==> src/rtl/mdu_sequencer_pkg.sv <==
// Shared definitions for the multiply/divide sequencer:
// ALU select codes, FSM states and op encodings.
package mdu_sequencer_pkg;

  localparam logic [2:0] ALU_AND = 3'b000;
  localparam logic [2:0] ALU_OR  = 3'b001;
  localparam logic [2:0] ALU_ADD = 3'b100;
  localparam logic [2:0] ALU_SUB = 3'b101;
  localparam logic [2:0] ALU_XOR = 3'b110;

  typedef enum logic [1:0] {
    IDLE,
    MUL,
    DIV,
    FIN
  } state_t;

  localparam logic OP_MULTU = 1'b0;
  localparam logic OP_DIVU  = 1'b1;

endpackage

==> src/rtl/mdu_sequencer_alu.sv <==
// Datapath helpers for the MDU: the shared 32-bit ALU
// and the MSB-based carry/no-borrow reconstruction.
module alu_32bit
  import mdu_sequencer_pkg::*;
#(
  parameter int WIDTH = 32
) (
  input  logic [WIDTH-1:0] a,
  input  logic [WIDTH-1:0] b,
  input  logic [2:0]       sel,
  output logic [WIDTH-1:0] result,
  output logic             zero
);

  always_comb begin
    result = '0;
    unique case (sel)
      ALU_AND: result = a & b;
      ALU_OR:  result = a | b;
      ALU_ADD: result = a + b;
      ALU_SUB: result = a - b;
      ALU_XOR: result = a ^ b;
      default: result = '0;
    endcase
  end

  assign zero = (result == '0);

endmodule

module alu_carry32 (
  input  logic a_msb,
  input  logic b_msb,
  input  logic r_msb,
  output logic carry
);

  // b_msb is the effective operand (inverted for SUB),
  // so carry doubles as the no-borrow flag.
  assign carry = (a_msb & b_msb)
               | ((a_msb | b_msb) & ~r_msb);

endmodule

==> src/rtl/mdu_sequencer.sv <==
// Multi-cycle unsigned MULTU/DIVU unit built around a
// single shared ALU, one add/sub per cycle.
module mdu_sequencer
  import mdu_sequencer_pkg::*;
#(
  parameter int WIDTH = 32,
  parameter int ITER  = WIDTH
) (
  input  logic             clk,
  input  logic             rst_n,
  input  logic             start,
  input  logic             op,
  input  logic [WIDTH-1:0] rs_data,
  input  logic [WIDTH-1:0] rt_data,
  output logic             busy,
  output logic             done,
  output logic             div_by_zero,
  output logic [WIDTH-1:0] hi,
  output logic [WIDTH-1:0] lo
);

  localparam int CW = $clog2(ITER);

  state_t           state;
  logic [CW-1:0]    cnt;
  logic [WIDTH-1:0] opnd;

  logic             is_div;
  logic [WIDTH-1:0] rem;
  logic [WIDTH-1:0] alu_a;
  logic [WIDTH-1:0] b_eff;
  logic [WIDTH-1:0] alu_r;
  logic [2:0]       alu_sel;
  logic             carry;
  logic             alu_zero_unused;
  logic             last;

  assign is_div  = (state == DIV);
  assign rem     = {hi[WIDTH-2:0], lo[WIDTH-1]};
  assign alu_a   = is_div ? rem : hi;
  assign alu_sel = is_div ? ALU_SUB : ALU_ADD;
  assign b_eff   = is_div ? ~opnd : opnd;
  assign last    = (cnt == CW'(ITER - 1));

  alu_32bit #(.WIDTH(WIDTH)) u_alu (
    .a      (alu_a),
    .b      (opnd),
    .sel    (alu_sel),
    .result (alu_r),
    .zero   (alu_zero_unused)
  );

  alu_carry32 u_carry (
    .a_msb (alu_a[WIDTH-1]),
    .b_msb (b_eff[WIDTH-1]),
    .r_msb (alu_r[WIDTH-1]),
    .carry (carry)
  );

  always_ff @(posedge clk or negedge rst_n) begin
    if (!rst_n) begin
      state       <= IDLE;
      cnt         <= '0;
      opnd        <= '0;
      busy        <= 1'b0;
      done        <= 1'b0;
      div_by_zero <= 1'b0;
      hi          <= '0;
      lo          <= '0;
    end else begin
      done <= 1'b0;
      unique case (state)
        IDLE: begin
          if (start) begin
            cnt         <= '0;
            div_by_zero <= 1'b0;
            if (op == OP_MULTU) begin
              opnd  <= rs_data;
              hi    <= '0;
              lo    <= rt_data;
              busy  <= 1'b1;
              state <= MUL;
            end else if (rt_data != '0) begin
              opnd  <= rt_data;
              hi    <= '0;
              lo    <= rs_data;
              busy  <= 1'b1;
              state <= DIV;
            end else begin
              hi          <= rs_data;
              lo          <= '1;
              div_by_zero <= 1'b1;
              done        <= 1'b1;
              state       <= FIN;
            end
          end
        end
        MUL: begin
          if (lo[0]) begin
            {hi, lo} <= {carry, alu_r, lo[WIDTH-1:1]};
          end else begin
            {hi, lo} <= {1'b0, hi, lo[WIDTH-1:1]};
          end
          cnt <= cnt + 1'b1;
          if (last) begin
            busy  <= 1'b0;
            done  <= 1'b1;
            state <= FIN;
          end
        end
        DIV: begin
          // hi[MSB] is the 33rd remainder bit: always fits.
          if (hi[WIDTH-1] | carry) begin
            hi <= alu_r;
            lo <= {lo[WIDTH-2:0], 1'b1};
          end else begin
            hi <= rem;
            lo <= {lo[WIDTH-2:0], 1'b0};
          end
          cnt <= cnt + 1'b1;
          if (last) begin
            busy  <= 1'b0;
            done  <= 1'b1;
            state <= FIN;
          end
        end
        FIN: begin
          state <= IDLE;
        end
        default: begin
          state <= IDLE;
        end
      endcase
    end
  end

endmodule

==> config.mk <==
export PLATFORM = asap7
export DESIGN_NAME = mdu_sequencer
export DESIGN_NICKNAME = d
export VERILOG_FILES = /design/src/rtl/mdu_sequencer_pkg.sv /design/src/rtl/mdu_sequencer_alu.sv /design/src/rtl/mdu_sequencer.sv
export SDC_FILE = /design/constraint.sdc
export NUM_CORES = 1
export LEC_CHECK = 0
export ABC_AREA = 1
export BUFFER_PORTS_ARGS = -buffer_cell BUFx2_ASAP7_75t_R
export CORE_UTILIZATION = 38
export CORNER = TC
export DETAILED_ROUTE_END_ITERATION = 8
export SLEW_MARGIN = 20
export SYNTH_ARGS = -nofsm -noshare
export SYNTH_HDL_FRONTEND = slang
export SYNTH_SLANG_ARGS = --single-unit
==> constraint.sdc <==
# times in ps, capacitances in fF
create_clock -name clk -period 570 [get_ports clk]
set_input_delay 0 -clock clk [delete_from_list [all_inputs] [get_ports clk]]
set_output_delay 0 -clock clk [all_outputs]
set_load 3 [all_outputs]
# Word-level counts from Yosys, hierarchy flattened
# Index checks and enable logic that the tools add are counted.
[totals] regBits=106 out_inout_bits=67
[classes] addsub=3 n_eq_ne=12 n_mux=35 bitwise=10 reduce_logical=12
[op_table] op="2-to-1 mux 32 bit" count=13
[op_table] op="one-hot mux 32 bit (3 select lines)" count=2
[op_table] op="one-hot mux 32 bit (5 select lines)" count=1
[op_table] op="adder 32 bit" count=1
[op_table] op="bitwise AND 32 bit" count=1
[op_table] op="NOT 32 bit" count=1
[op_table] op="OR 32 bit" count=1
[op_table] op="nonzero test 32 bit" count=1
[op_table] op="subtractor 32 bit" count=1
[op_table] op="XOR 32 bit" count=1
[op_table] op="2-to-1 mux 1 bit" count=11
[op_table] op="one-hot mux 5 bit (2 select lines)" count=1
[op_table] op="== test 3 bit (second input constant)" count=3
[op_table] op="AND reduction 2 bit" count=4
[op_table] op="2-to-1 mux 2 bit" count=3
[op_table] op="one-hot mux 2 bit (3 select lines)" count=1
[op_table] op="adder 5 x 1 -> 5 bit (second input constant)" count=1
[op_table] op="== test 5 bit (second input constant)" count=1
[op_table] op="2-to-1 mux 5 bit" count=1
[op_table] op="== test 2 bit (second input constant)" count=2
[op_table] op="inequality test 2 x 1 -> 1 bit (second input constant)" count=2
[op_table] op="one-hot mux 1 bit (2 select lines)" count=2
[op_table] op="AND reduction 4 bit" count=1
[op_table] op="== test 3 x 1 -> 1 bit (second input constant)" count=1
[op_table] op="12 further kinds" count=15

# Logic depth before layout (Yosys ltp)
# Gate-level depths: netlist of run 1.
[logic_depth] ltp_word=10 ltp_mapped=23 mapped_depth_nobuf=21

# By module
# A second synthesis of run 1 with hierarchy kept.
[hier_totals] cells_unflattened=2108 hier_area_um2=226.967
[by_module_without_submodules] module="mdu_sequencer" instances=1 cells_each=1010 area_each_um2=125.140 seq_area_each_um2=40.182
[by_module_without_submodules] module="alu_32bit" instances=1 cells_each=1095 area_each_um2=101.535 seq_area_each_um2=0.000
[by_module_without_submodules] module="alu_carry32" instances=1 cells_each=3 area_each_um2=0.292 seq_area_each_um2=0.000

# Worst setup path after synthesis of run 1
# Ideal clock, no wire load.
[synth_timing] kind="flip-flop to flip-flop" startpoint="reg opnd[1]" endpoint="reg hi[15]" arrival_time_ps=516.9 t_required_ps=546.2 path_slack_ps=29.3 stages_incl_launch_ff=19 path_cell_list="DFFASRHQNx1 NAND2x2 NOR3x1 AOI21x1 NOR2x1 XOR2x2 XOR2x2 NOR2x1 AND2x2 NAND2x1 INVx2 NAND3x2 AOI21x1 OAI21x1 AOI21x1 BUFx6f AOI21x1 NAND2x1 AOI21x1"
[synth_via] elab_chain_cells=8 word_cells_on_any_way=10
[synth_rtl] element="start: declaration" line_no="mdu_sequencer.sv:26" source="logic [WIDTH-1:0] opnd;"
[synth_rtl] element="start signal: assignment" line_no="mdu_sequencer.sv:78" source="opnd <= rs_data;"
[synth_rtl] element="start signal: assignment" line_no="mdu_sequencer.sv:84" source="opnd <= rt_data;"
[synth_rtl] element="subtractor 32 bit / adder 32 bit (equally long branches)" line_no="mdu_sequencer_alu.sv:21, mdu_sequencer_alu.sv:20"
[synth_rtl] element="one-hot mux 32 bit (5 select lines) (*)" line_no="mdu_sequencer_alu.sv:17" source="unique case (sel)"
[synth_rtl] element="NOT 1 bit" line_no="mdu_sequencer_alu.sv:41" source="| ((a_msb | b_msb) & ~r_msb);"
[synth_rtl] element="bitwise AND 1 bit" line_no="mdu_sequencer_alu.sv:41"
[synth_rtl] element="OR 1 bit" line_no="mdu_sequencer_alu.sv:41"
[synth_rtl] element="OR 1 bit" line_no="mdu_sequencer.sv:113" source="if (hi[WIDTH-1] | carry) begin"
[synth_rtl] element="2-to-1 mux 32 bit" line_no="mdu_sequencer.sv:113"
[synth_rtl] element="one-hot mux 32 bit (3 select lines) (*)" line_no="mdu_sequencer.sv:72" source="unique case (state)"
[synth_rtl] element="end signal: assignment" line_no="mdu_sequencer.sv:90" source="hi <= rs_data;"
[synth_rtl] element="end signal: assignment" line_no="mdu_sequencer.sv:114" source="hi <= alu_r;"
[synth_rtl] element="end signal: assignment" line_no="mdu_sequencer.sv:117" source="hi <= rem;"
[synth_rtl] element="end: declaration" line_no="mdu_sequencer.sv:18" source="output logic [WIDTH-1:0] hi,"
# Every way passes the cells marked *; elsewhere a longest branch is shown, timed or not.
# A chain may end at the register's enable or synchronous reset.

# Final worst setup path of run 1
[layout_timing] startpoint="reg opnd[15]" endpoint="reg hi[30]"
# Same word-level chain as after synthesis.

==> results of run 1 <==
[sequential cells by signal, indices dropped and copies added (netlist names)]
| signal | count |
|---|---|
| div_by_zero | 1 |
| busy | 1 |
| done | 1 |
| lo | 32 |
| opnd | 32 |
| state | 2 |
| hi | 32 |
| cnt | 5 |
[layer usage]
metal	vias to the layer above	global-route usage (%)	routed length (µm)
M7	-	0	0
M6	0	0	0
M2	8661	25.7	1980
M3	992	20.1	2360
M4	95	2.33	536
M1	5998	-	-
M5	0	2.12	106
[worst paths after layout]
check	endpoint	slack [ps]	cells past startpoint
setup reg to reg	hi[30]$_DFFE_PN0P_	9	19
max in group asynchronous	lo[1]$_DFFE_PN0P_	473	5
setup / recovery	hi[30]$_DFFE_PN0P_	9	19
min in group asynchronous	hi[29]$_DFFE_PN0P_	10	5
hold / removal	hi[27]$_DFFE_PN0P_	4	5
hold reg to reg	cnt[4]$_DFFE_PN0P_	59	1
[tightest hold or removal path, delay by kind of cell]
kind,cells,cell delay (ps)
compound gates,3,43
buf+inv,2,35
[area by class of cell]
type | instances | area, µm² | share of cell area [%]
clock buffers | 14 | 2.20 | 1.02
clock inverters | 2 | 0.219 | 0.101
inverters | 270 | 12.0 | 5.58
multi-input cells | 1172 | 124 | 57.7
flip-flops and latches | 106 | 40.2 | 18.6
well taps | 162 | 4.72 | 2.19
tie cells | 106 | 4.64 | 2.15
repair buffers | 338 | 27.1 | 12.6
[cell usage in the layout, fill, tap and decap left out, drive strengths merged]
cell type	n
AO32	5
AOI21	148
OA22	30
FA	1
XOR2	33
AO21	160
OA211	46
OAI21	81
OR3	10
XNOR2	13
DFFASRHQN	106
AND3	48
INV	272
OA21	42
AOI22	3
NOR2	173
TIEHI	106
BUF	352
AND5	4
AOI211	6
AOI221	2
NAND2	237
AND4	5
AND2	62
NOR3	8
AO221	31
OR2	2
NAND3	22
[cell families after synthesis]
kind of cell | after synthesis
AO/OA/AOI/OAI | 554
XOR/XNOR | 46
adder cells (fa/ha/maj) | 1
buffers and inverters | 368
flip-flops | 106
other | 1
AND/OR/NAND/NOR | 571
[metrics by stage]
step	worst slack [ps]	cells	setup TNS (ps)
2_1_floorplan	29.3	1752	0
3_3_place_gp	6.40	2041	0
3_5_place_dp	-5.26	2041	-24.6
4_1_cts	4.03	2157	0
5_1_grt	-12.8	2170	-276
6_report	9.35	2170	0
[what timing repair did]
action | 4_1_cts | 5_1_grt
setup endpoints to repair | 19 | 33
hold buffers | 99 | 0
resized for setup | 0 | 7
hold endpoints to repair | 110 | 0
pin swaps | 0 | 6
setup buffers | 1 | 13
==> impl_summary.md, run 1 <==
Clock tree
The maximum buffer depth of the clock tree is 2. After clock tree synthesis, the clock-pin slew on the worst setup and hold paths is 21 ps. The cell chosen for the clock root is BUFx8_ASAP7_75t_R. Counting every sink on the clock net gives 106. The CTS tree is built. The clock reaches the later pin of the worst-skew pair after 60 ps. Counting the buffers created by CTS gives 9. In this run the number of H-tree levels came out at 3.

Setup path
The highest cell delay on the worst timing path is 80 ps. The kind of cell with the highest combined delay along the critical path is compound AO/OA/AOI/OAI gates. The type of element capturing the critical path is a flip-flop. Among the stages of the critical path, the cell type that occurs most often is AOI21x1_ASAP7_75t_R. The startpoint of the worst-slack reg-to-reg timing path is opnd[15]$_DFFE_PN0P_.

The timing startpoint of the critical path is opnd[15]$_DFFE_PN0P_. The signal on the critical path passes through NAND2x1 > NOR2x1 > AOI21x1 > NOR2x1 > XOR2x2 > XOR2x2 > NOR2x1 > AOI21x1 > INVx1 > AOI21x1 > NOR2x2 > NOR2x2 > AOI21x1 > OAI21x1 > AOI21x1 > BUFx4f > AOI21x1 > NAND2x1 > AOI21x1. The slowest stage of the critical path belongs to the cell DFFASRHQNx1_ASAP7_75t_R.

At the worst endpoint, the required time is 612 ps. The top fanout value on the critical path is 10. The number of buffers and inverters on the critical path is 2. STA puts the critical path data arrival time at 603 ps. The critical path is of the reg -> reg type. STA classifies the critical path startpoint as a flip-flop.

STA
Headroom to the max-slew limit came out at 26.7%. The worst clock skew is 4.27 ps. The final critical-path required period is 561 ps.

The number of hold-slack violations in the final timing report is 0. The final clock period utilization by the worst path is 98.4%. Setup violations remaining at the end of the flow were counted as 0. The fmax is 1780 MHz. Setup repair after global routing could not meet its margin everywhere.

For the pin with the worst max-slew slack, the measured transition is 235 ps. Hold is met by 3.74 ps. The final number of max-transition violations is 0.

Floorplan
The die covers 579 µm². Measured along the y axis, the die boundary spans 24.1 µm. The core region is 482 µm². The die extent in x is 24.1 µm. The top-level port count is 135. The initial utilization of the core area, before any placement, comes to 38.4%. The number of standard-cell rows in the floorplan is 81.

Placed design
The number of port buffers is 134. At the end of routability-driven placement, the weighted congestion stood at 0.588. Detailed placement finished with a half-perimeter wire length of 3990 µm. The instance area at placement is 204 µm².

Global routing
The first global-routing pass estimated 7640 µm of wire. The total overflow left after global routing is 0. The largest net degree at the start of global routing is 66. Global routing used 10.3% of the available tracks. The via count of the first global-routing pass is 14100.

Detailed routing
The DRC violation count after routing is 0. After the first detailed-routing iteration, the DRC count stood at 398. The residual antenna-violating net count after detailed routing is 0.

The first TritonRoute pass finished after 4 iterations. The total length of routed wires is 4980 µm. Dividing the detail-routed wire length by the instance count gives 2.29 µm. In the routed layout, each cell is associated on average with a via count of 7.26. The routed layout has 15700 vias.

Synth
The count of cell types in the netlist is 41. The share of flip-flops with an asynchronous set or reset after synthesis is 100%. The most common flop cell mapped by yosys is DFFASRHQNx1_ASAP7_75t_R. The synthesized design devotes to its leading area cell type 21.7% of total area.

The largest area contributor in the netlist is DFFASRHQNx1_ASAP7_75t_R. The share of synthesized cell area in and, or, nand and nor gates is 29.6%. The fraction of synthesized cell area in xor and xnor cells is 3.99%. By count the netlist is led by INVx1_ASAP7_75t_R (261), NAND2x1_ASAP7_75t_R (219), AO21x1_ASAP7_75t_R (160), NOR2x1_ASAP7_75t_R (160), AOI21x1_ASAP7_75t_R (148).

The mean instance size in the synthesized netlist is 0.112 µm². The synthesized-area fraction occupied by ao, oa, aoi and oai cells is 33.4%. For this run, the number of Yosys warnings is 1. The synthesized area is 185 µm².

The cell with the most instances after synthesis is INVx1_ASAP7_75t_R. The sequential share of the synthesized area is 21.7%. The adder and majority cell fraction of the synthesized area is 0.110%.

After synthesis the netlist holds a flip-flop and latch count of 106. Synthesis produced 1647 cells. The largest family of logic cells by synthesized area is compound AO/OA/AOI/OAI gates. Ranked by total cell area, the synthesized netlist is headed by DFFASRHQNx1_ASAP7_75t_R (22%), NAND2x1_ASAP7_75t_R (10%), AOI21x1_ASAP7_75t_R (9.3%).

Outcome
The run finished with clean final reports.

Layout
The post-route netlist has 31.4% of its cells at a drive strength greater than 1. For this run, the post-layout net count is 2072. The signed area change from the synthesized netlist to the final layout is 16.5%.

The total of fill cells in the finished design is 2568. The finished cells cover 215 µm². Once layout is complete, the utilization of the core stands at 44.7%. 0 antenna diodes ended up in the layout.

Run
Max-cap violations in this run came to 0.

Min path
The worst hold path begins at rs_data[27]. The worst hold path belongs to the class in -> reg.
Power of run 1 is left out: the tool's default activity adds up to more than one toggle a clock period on the data nets, which glitch-free logic cannot reach.
==> run 2: changes to the inputs <==
--- a/config.mk
+++ b/config.mk
@@ -7,4 +7,5 @@
 export LEC_CHECK = 0
 export ABC_AREA = 1
+export ABC_CLOCK_PERIOD_IN_PS = 570
 export BUFFER_PORTS_ARGS = -buffer_cell BUFx2_ASAP7_75t_R
 export CORE_UTILIZATION = 38
==> constraint.sdc (replaced) <==
# times in ps, capacitances in fF
create_clock -name clk -period 570 [get_ports clk]
set_input_delay 114 -clock clk [delete_from_list [all_inputs] [get_ports clk]]
set_output_delay 114 -clock clk [all_outputs]
set_load 3 [all_outputs]
==> run 2 against run 1 <==
Compared with the run above:
- largest cell class unchanged
- highest routed layer unchanged
- wire length fell by 1.3%
- via count down 4.5%
- clock skew up 0.27 ps
- first-iteration DRC count decreased by 12%
- clock-buffer cell count fell by 1
- sequential share of layout area increased by 0.64 points
- sequential cell count is the same
- worst hold slack better by 55 ps
- register-to-register slack hardly changed
- cell count is 4.7% lower
- critical path type unchanged
- critical path depth up 2
==> impl_summary.md, run 2 (synthesized netlist as in run 1, its figures left out) <==
Clock tree
The latest clock arrival within the worst-skew pair is 59 ps. The number of hold-repair buffers added at the cts stage is 0. The number of sinks handled by clock tree synthesis is 106. TritonCTS built the clock tree. The number of buffers created by CTS is 9. The cell chosen for the clock root is BUFx8_ASAP7_75t_R. The maximum buffer depth of the clock tree is 2.

After clock tree synthesis, the clock-pin slew on the worst setup and hold paths is 20 ps. The maximum level of the CTS H-tree is 3.

Setup path
The timing startpoint of the critical path is state[0]$_DFFE_PN0P_. The number of stages on the worst setup path is 21. The buffer and inverter count on the worst path is 3. The type of element capturing the critical path is a flip-flop. In this run the worst path has a maximum fanout of 17. In this design, the largest share of critical-path delay is due to simple AND/OR/NAND/NOR gates. The highest cell delay on the worst timing path is 86 ps.

Data on the critical path arrives at its endpoint at 603 ps. The kind of start point of the critical path is a flip-flop. The signal on the critical path passes through NAND2x2 > BUFx6f > OAI21x1 > NAND3x2 > NOR3x2 > NAND2x1 > AOI21x1 > NOR2x2 > NOR2x2 > NAND2x2 > INVx2 > NAND2x2 > NOR2x2 > NOR2x2 > AOI21x1 > OAI21x1 > AOI21x1 > BUFx6f > AOI21x1 > NAND2x1 > AOI21x1. The cell with the largest stage delay on the worst path is DFFASRHQNx1_ASAP7_75t_R.

The startpoint-to-endpoint class of the critical path is reg -> reg. The worst register-to-register path has a depth of 21. The critical path data required time is 612 ps. In this run the critical register-to-register path is launched from state[0]$_DFFE_PN0P_. The most prevalent standard cell on the critical path is AOI21x1_ASAP7_75t_R.

Detailed routing
Summed over all nets, wire length on M4 after detailed routing comes to 480 µm. The DRC violation count after routing is 0. In this run the remaining antenna-violating nets after routing total 0. The routed length on M2 is 2000 µm. The detailed-route vias per instance is 7.27. Dividing the detail-routed wire length by the instance count gives 2.38 µm.

After detailed routing, the total wire length is 4910 µm. The count of routing violations after the opening detailed-route iteration is 349. The first detailed-routing pass ran for 4 iterations. Summed over all nets, wire length on M3 after detailed routing comes to 2320 µm. The detailed router placed 15000 vias in this run.

Floorplan
The floorplan step set the die width to 24.1 µm. In this run the core area contains 81 standard-cell rows. Pin placement for this block handled 135 I/O pins. The starting utilization of the core area is 38.4%. The area of the placeable core is 482 µm². The die height is 24.1 µm. The area enclosed by the die boundary is 579 µm².

Layout
The final non-filler cell total is 2068. In the final layout, the multi-input gates occupy 124 µm². At the end of the flow the core is filled with cells to 43.2%. The antenna cell count is 0. Leaving out fill and tap cells, the most frequent cell in the layout is INVx1_ASAP7_75t_R. Cells with a size suffix above 1 make up 27.8% of the layout. The register area is 40.2 µm². The signed area change from the synthesized netlist to the final layout is 12.6%. After filler insertion, the fill cell instance count of the layout stands at 2549.

In the layout the commonest cells are INVx1_ASAP7_75t_R (260), NAND2x1_ASAP7_75t_R (216), AO21x1_ASAP7_75t_R (160). In the final design database the tool counted 1970 nets. The largest registers in the layout are hi (32), lo (32), opnd (32).

STA
The final number of max-transition violations is 0. Dividing the final minimum period by the clock period gives 98.4%. For the pin with the worst max-slew slack, the measured transition is 219 ps. The fmax is 1780 MHz.

The worst-case setup margin in the final layout is 8.88 ps. Between clock sinks in the finished design, the worst skew comes to 4.54 ps. The final number of setup-violating endpoints is 0. Setup repair after global routing could not meet its margin everywhere. The number of hold-slack violations in the final timing report is 0. After layout, the minimum clock period comes to 561 ps. The worst pin sits at a relative slew slack of 31.7%.

Placed design
The instance count after placement with tap cells included is 2025. The HPWL after detailed placement is 3980 µm. At the placement stage, the worst setup path has a slack of -8.24 ps.

Port buffering added 134 buffers. The placer's final routability congestion estimate is 0.607.

Global routing
The largest net degree at the start of global routing is 61. The global-route wire length before repair is 7440 µm. The via count of the first global-routing pass is 13300. Global routing used 10.1% of the available tracks across all layers. The total congestion overflow after global routing is 0.

Run
Across the run, the number of max-cap violations was 0.

Outcome
The run finished with clean final reports.

Min path
The type of the worst min-delay path is reg -> reg. The count of cells along the worst hold path is 1. The startpoint of the tightest hold check path is busy$_DFFE_PN0P_.
==> run 2: area by class of cell <==
| cell class | instances | area share (%) |
|---|---|---|
| Inverter | 270 | 5.77 |
| Clock inverter | 3 | 0.140 |
| Tie cell | 106 | 2.23 |
| Timing Repair Buffer | 236 | 9.63 |
| Clock buffer | 13 | 0.945 |
| Tap cell | 162 | 2.27 |
| Multi-Input combinational cell | 1172 | 59.7 |
| Sequential cell | 106 | 19.3 |
==> run 2: metrics by stage <==
stage                     TNS, ps  hold WS [ps]  area, µm²
final                           0          59.2        208
after global placement          0          58.6        203
after detailed placement     -186          58.0        203
after floorplan                 0          56.2        190
after CTS                       0          58.8        205
after global routing         -205          60.9        208
==> run 2: metal layers <==
| metal | vias to the layer above | track usage [%] | part of all wire [%] |
|---|---|---|---|
| M7 | - | 0 | 0 |
| M1 | 5795 | - | - |
| M4 | 89 | 2.08 | 9.8 |
| M6 | 0 | 0 | 0 |
| M5 | 0 | 2.04 | 2.3 |
| M3 | 885 | 19.6 | 47 |
| M2 | 8273 | 25.6 | 41 |
==> run 2: path summary, 6_finish.rpt <==
| check | to | slack (ps) |
|---|---|---|
| max | hi[27]$_DFFE_PN0P_ | 9 |
| min | busy$_DFFE_PN0P_ | 59 |
| max reg2reg | hi[27]$_DFFE_PN0P_ | 9 |
| min reg2reg | busy$_DFFE_PN0P_ | 59 |
| max in group asynchronous | opnd[18]$_DFFE_PN0P_ | 356 |
| min in group asynchronous | hi[26]$_DFFE_PN0P_ | 67 |
==> run 2: what timing repair did <==
item | 4_1_cts | 5_1_grt
gates resized for setup | 0 | 11
setup buffers | 2 | 25
pin swaps | 0 | 7
hold endpoints to repair | 0 | 0
endpoints found under the setup margin | 32 | 33
Power of run 2 is left out for the same reason.
==> run 3: changes to the inputs <==
Settings changed: ABC_AREA 1 to 0, CORE_ASPECT_RATIO set to 1.5.
==> run 3 against run 2 <==
Compared with the run above:
- the run now ends with setup timing unresolved
- cell count down 1.6%
- critical endpoint is now hi[14]$_DFFE_PN0P_
- critical path depth is 5 lower
- clock skew is 1.5 ps higher
- global-route usage up 1.7 points
- via count grew 7.4%
- utilization grew 3.9 points
- non-clock buffer count rose by 165
- clock-buffer cell count decreased by 2
- sequential cell count unchanged
- wire length is 11% higher
- largest cell class unchanged
- register-to-register slack lost 54 ps
==> impl_summary.md, run 3 <==
Setup path
The worst register-to-register path has a setup slack of -45 ps. The highest cell delay on the worst timing path is 67 ps. The most prevalent standard cell on the critical path is BUFx6f_ASAP7_75t_R.

The critical path contains buffers and inverters numbering 3 combined. STA puts the critical path data required time at 611 ps. For the worst flop-to-flop path, the logic depth is 16.

The worst path arrival time is 656 ps. The critical path in this run is classified as reg -> reg. The dominant delay contributor by cell family on the critical path is simple AND/OR/NAND/NOR gates. Walking the worst path, the cells encountered are BUFx6f > AO21x1 > AND4x2 > BUFx6f > OA221x2 > OR4x1 > OR5x1 > AND2x2 > OA211x2 > AO21x1 > OR5x1 > NAND2x2 > BUFx6f > OA21x2 > OA21x2 > OA33x2. STA classifies the critical path startpoint as a flip-flop.

The type of element capturing the critical path is a flip-flop. The top fanout value on the critical path is 18. The number of stages on the worst setup path is 16. The cell with the largest stage delay on the worst path is DFFASRHQNx1_ASAP7_75t_R. The worst flop-to-flop path endpoint is hi[14]$_DFFE_PN0P_.

The startpoint of the worst-slack reg-to-reg timing path is state[0]$_DFFE_PN0P_.

Clock tree
The clock passes through at most 2 buffers. The maximum level of the CTS H-tree is 3. The clock reaches the later pin of the worst-skew pair after 62 ps. The number of hold-repair buffers added at the cts stage is 0. The cell chosen for the clock root is BUFx8_ASAP7_75t_R. TritonCTS created 9 clock buffers.

The CTS tree is built. After clock tree synthesis, the clock-pin slew on the worst setup and hold paths is 23 ps. The number of sinks handled by clock tree synthesis is 106.

Run
The number of violations of the max-capacitance limit is 0.

Layout
Cells with a size suffix above 1 make up 47.1% of the layout. The antenna cell count is 0. The library cells used most frequently in the layout, excluding fill and tap cells, are BUFx3_ASAP7_75t_R (237), AO21x1_ASAP7_75t_R (171), BUFx2_ASAP7_75t_R (133). The layout net count is 1906. The commonest non-fill, non-tap cell in the layout is BUFx3_ASAP7_75t_R. From synthesis to final layout, the design area changed by 23.0%. The largest registers in the layout are hi (32), lo (32), opnd (32). The area of all placed cells without fillers is 212 µm².

Placed design
Once placement finished, the instance area stood at 207 µm². Detailed placement finished with a half-perimeter wire length of 4290 µm. The placer's final routability congestion estimate is 0.644. In this run the tool buffered the top-level ports with 134 buffer cells.

Detailed routing
The pre-antenna-repair detailed-routing pass consisted of 4 iterations. After detailed routing, the number of vias per cell comes to 7.94. The count of routing violations after the opening detailed-route iteration is 323. The residual antenna-violating net count after detailed routing is 0. The DRC violation count after routing is 0. The total number of vias is 16200.

Dividing the detail-routed wire length by the instance count gives 2.68 µm. The routed design has 5450 µm of wire.

Outcome
The flow ran to the end, but the final reports show violations. The final reports fail on setup timing.

Synth
The mean instance size in the synthesized netlist is 0.120 µm². Of the total synthesized cell area, the portion taken by AND, OR, NAND and NOR gates is 21.3%. Yosys instantiated no cell more often than AO21x1_ASAP7_75t_R. The synthesized netlist devotes 8.00% of its cell area to XOR and XNOR gates. The commonest cells after synthesis are AO21x1_ASAP7_75t_R (172), INVx1_ASAP7_75t_R (128), OA21x2_ASAP7_75t_R (114), DFFASRHQNx1_ASAP7_75t_R (106), BUFx2_ASAP7_75t_R (98). The share of flip-flops with an asynchronous set or reset after synthesis is 100%. The synthesized area is 172 µm².

After synthesis, the largest family of logic cells by area is compound AO/OA/AOI/OAI gates. The most common flop cell mapped by yosys is DFFASRHQNx1_ASAP7_75t_R. Summing the areas of all fa, ha and maj instances in the mapped netlist gives 1.18% of the synthesized area. The synthesized-area fraction occupied by ao, oa, aoi and oai cells is 37.8%. The sequential share of the synthesized area is 23.3%. For this run, the number of Yosys warnings is 1. Synthesis produced a netlist whose cell count is 1431. Ranked by total cell area, the synthesized netlist is headed by DFFASRHQNx1_ASAP7_75t_R (23%), AO21x1_ASAP7_75t_R (8.7%), OA21x2_ASAP7_75t_R (6.7%).

The largest area contributor in the netlist is DFFASRHQNx1_ASAP7_75t_R. In this run the biggest area consumer among cell types represents 23.3% of the synthesized area. Counting flops and latches in the post-synthesis netlist gives 106. Synthesis instantiated 45 different standard cells from the library.

STA
The worst hold slack across all endpoints is 61.4 ps. For the pin with the worst max-slew slack, the measured transition is 227 ps. The post-route setup TNS is -1036 ps.

Setup repair after global routing could not meet its margin everywhere. In the post-route analysis, the smallest setup slack over all paths is -44.7 ps. The final clock period utilization by the worst path is 108%. Between clock sinks in the finished design, the worst skew comes to 6.07 ps. Setup violations remaining at the end of the flow were counted as 32. The number of hold-slack violations in the final timing report came to 0. The final number of max-transition violations came to 0. The routed design could run at a clock period as short as 615 ps. Derived from the worst setup path, the maximum achievable clock frequency is 1630 MHz. The headroom to the max-slew limit is 29.1%.

Floorplan
The floorplan has 96 rows. The starting utilization of the core area is 38.4%. The area enclosed by the die boundary is 545 µm². The area of the placeable core is 449 µm².

The die height is 28.1 µm. The top-level port count is 135. The die is 19.4 µm wide.

Min path
The startpoint of the tightest hold check path is busy$_DFFE_PN0P_. The worst hold path terminates at busy$_DFFE_PN0P_. The count of cells along the worst hold path is 1.

The type of the worst min-delay path is reg -> reg.

Global routing
The total congestion overflow after global routing is 0. Across every metal layer, demand over resource in global routing totals 11.8%. The largest net degree at the start of global routing is 67. The global-route wire length before repair is 8060 µm. The via count of the first global-routing pass is 14300.
run 3: cell count changes in the layout (fill, tap and decap cells not counted), moves of 73 or more:
cell	delta
BUFx3_ASAP7_75t_R	+152
INVx1_ASAP7_75t_R	-136
NAND2x1_ASAP7_75t_R	-135
NOR2x1_ASAP7_75t_R	-134
AOI21x1_ASAP7_75t_R	-93
OR3x1_ASAP7_75t_R	+73
run 3: area by class of cell:
| cell class | count | area (µm²) |
|---|---|---|
| fill | 2471 | 237 |
| multi-input combinational | 1085 | 118 |
| sequential | 106 | 40.2 |
| timing repair buffer | 401 | 35.1 |
| inverter | 128 | 5.67 |
| tap | 192 | 5.60 |
| tie | 106 | 4.64 |
| clock buffer | 11 | 1.95 |
| clock inverter | 5 | 0.729 |
run 3: through the flow:
| stage | instances | setup slack, ps | utilization [%] |
|---|---|---|---|
| finish | 2034 | -44.7 | 47.2 |
| global placement | 2003 | -43.2 | 46.1 |
| global route | 2034 | -52.3 | 47.2 |
| CTS | 2030 | -40.8 | 47.1 |
| detailed placement | 2003 | -48.6 | 46.1 |
| floorplan | 1536 | -38.9 | - |
run 3: cells by family (layout without fill, tap and decap cells):
group                    Yosys count  count (layout)
AO/OA/AOI/OAI                    582             582
AND/OR/NAND/NOR                  401             402
buffers and inverters            240             545
flip-flops                       106             106
XOR/XNOR                          86              86
adder cells (fa/ha/maj)           15              15
other                              1             106
run 3: worst max path at each step:
stage / to / slack, ps / startpoint
global route: hi[6]$_DFFE_PN0P_ / -52 / opnd[16]$_DFFE_PN0P_
finish: hi[14]$_DFFE_PN0P_ / -45 / state[0]$_DFFE_PN0P_
global placement: hi[8]$_DFFE_PN0P_ / -43 / opnd[7]$_DFFE_PN0P_
CTS: hi[8]$_DFFE_PN0P_ / -41 / opnd[7]$_DFFE_PN0P_
detailed placement: hi[8]$_DFFE_PN0P_ / -49 / opnd[10]$_DFFE_PN0P_
floorplan: hi[8]$_DFFE_PN0P_ / -39 / opnd[12]$_DFFE_PN0P_
run 3: routing by layer:
layer	routed length, µm	up-vias	global-route usage, %
M1	-	5890	-
M4	552	127	2.20
M5	172	0	3.09
M6	0	0	0
M2	1820	9003	25.1
M3	2910	1133	26.5
M7	0	-	0
run 3: what timing repair did:
| item | 4_1_cts | 5_1_grt |
|---|---|---|
| gates cloned | 2 | 0 |
| setup endpoints to repair | 32 | 32 |
| setup buffers | 9 | 5 |
| resized for setup | 12 | 10 |
| pin swaps | 19 | 6 |
Power of run 3 is left out for the same reason.
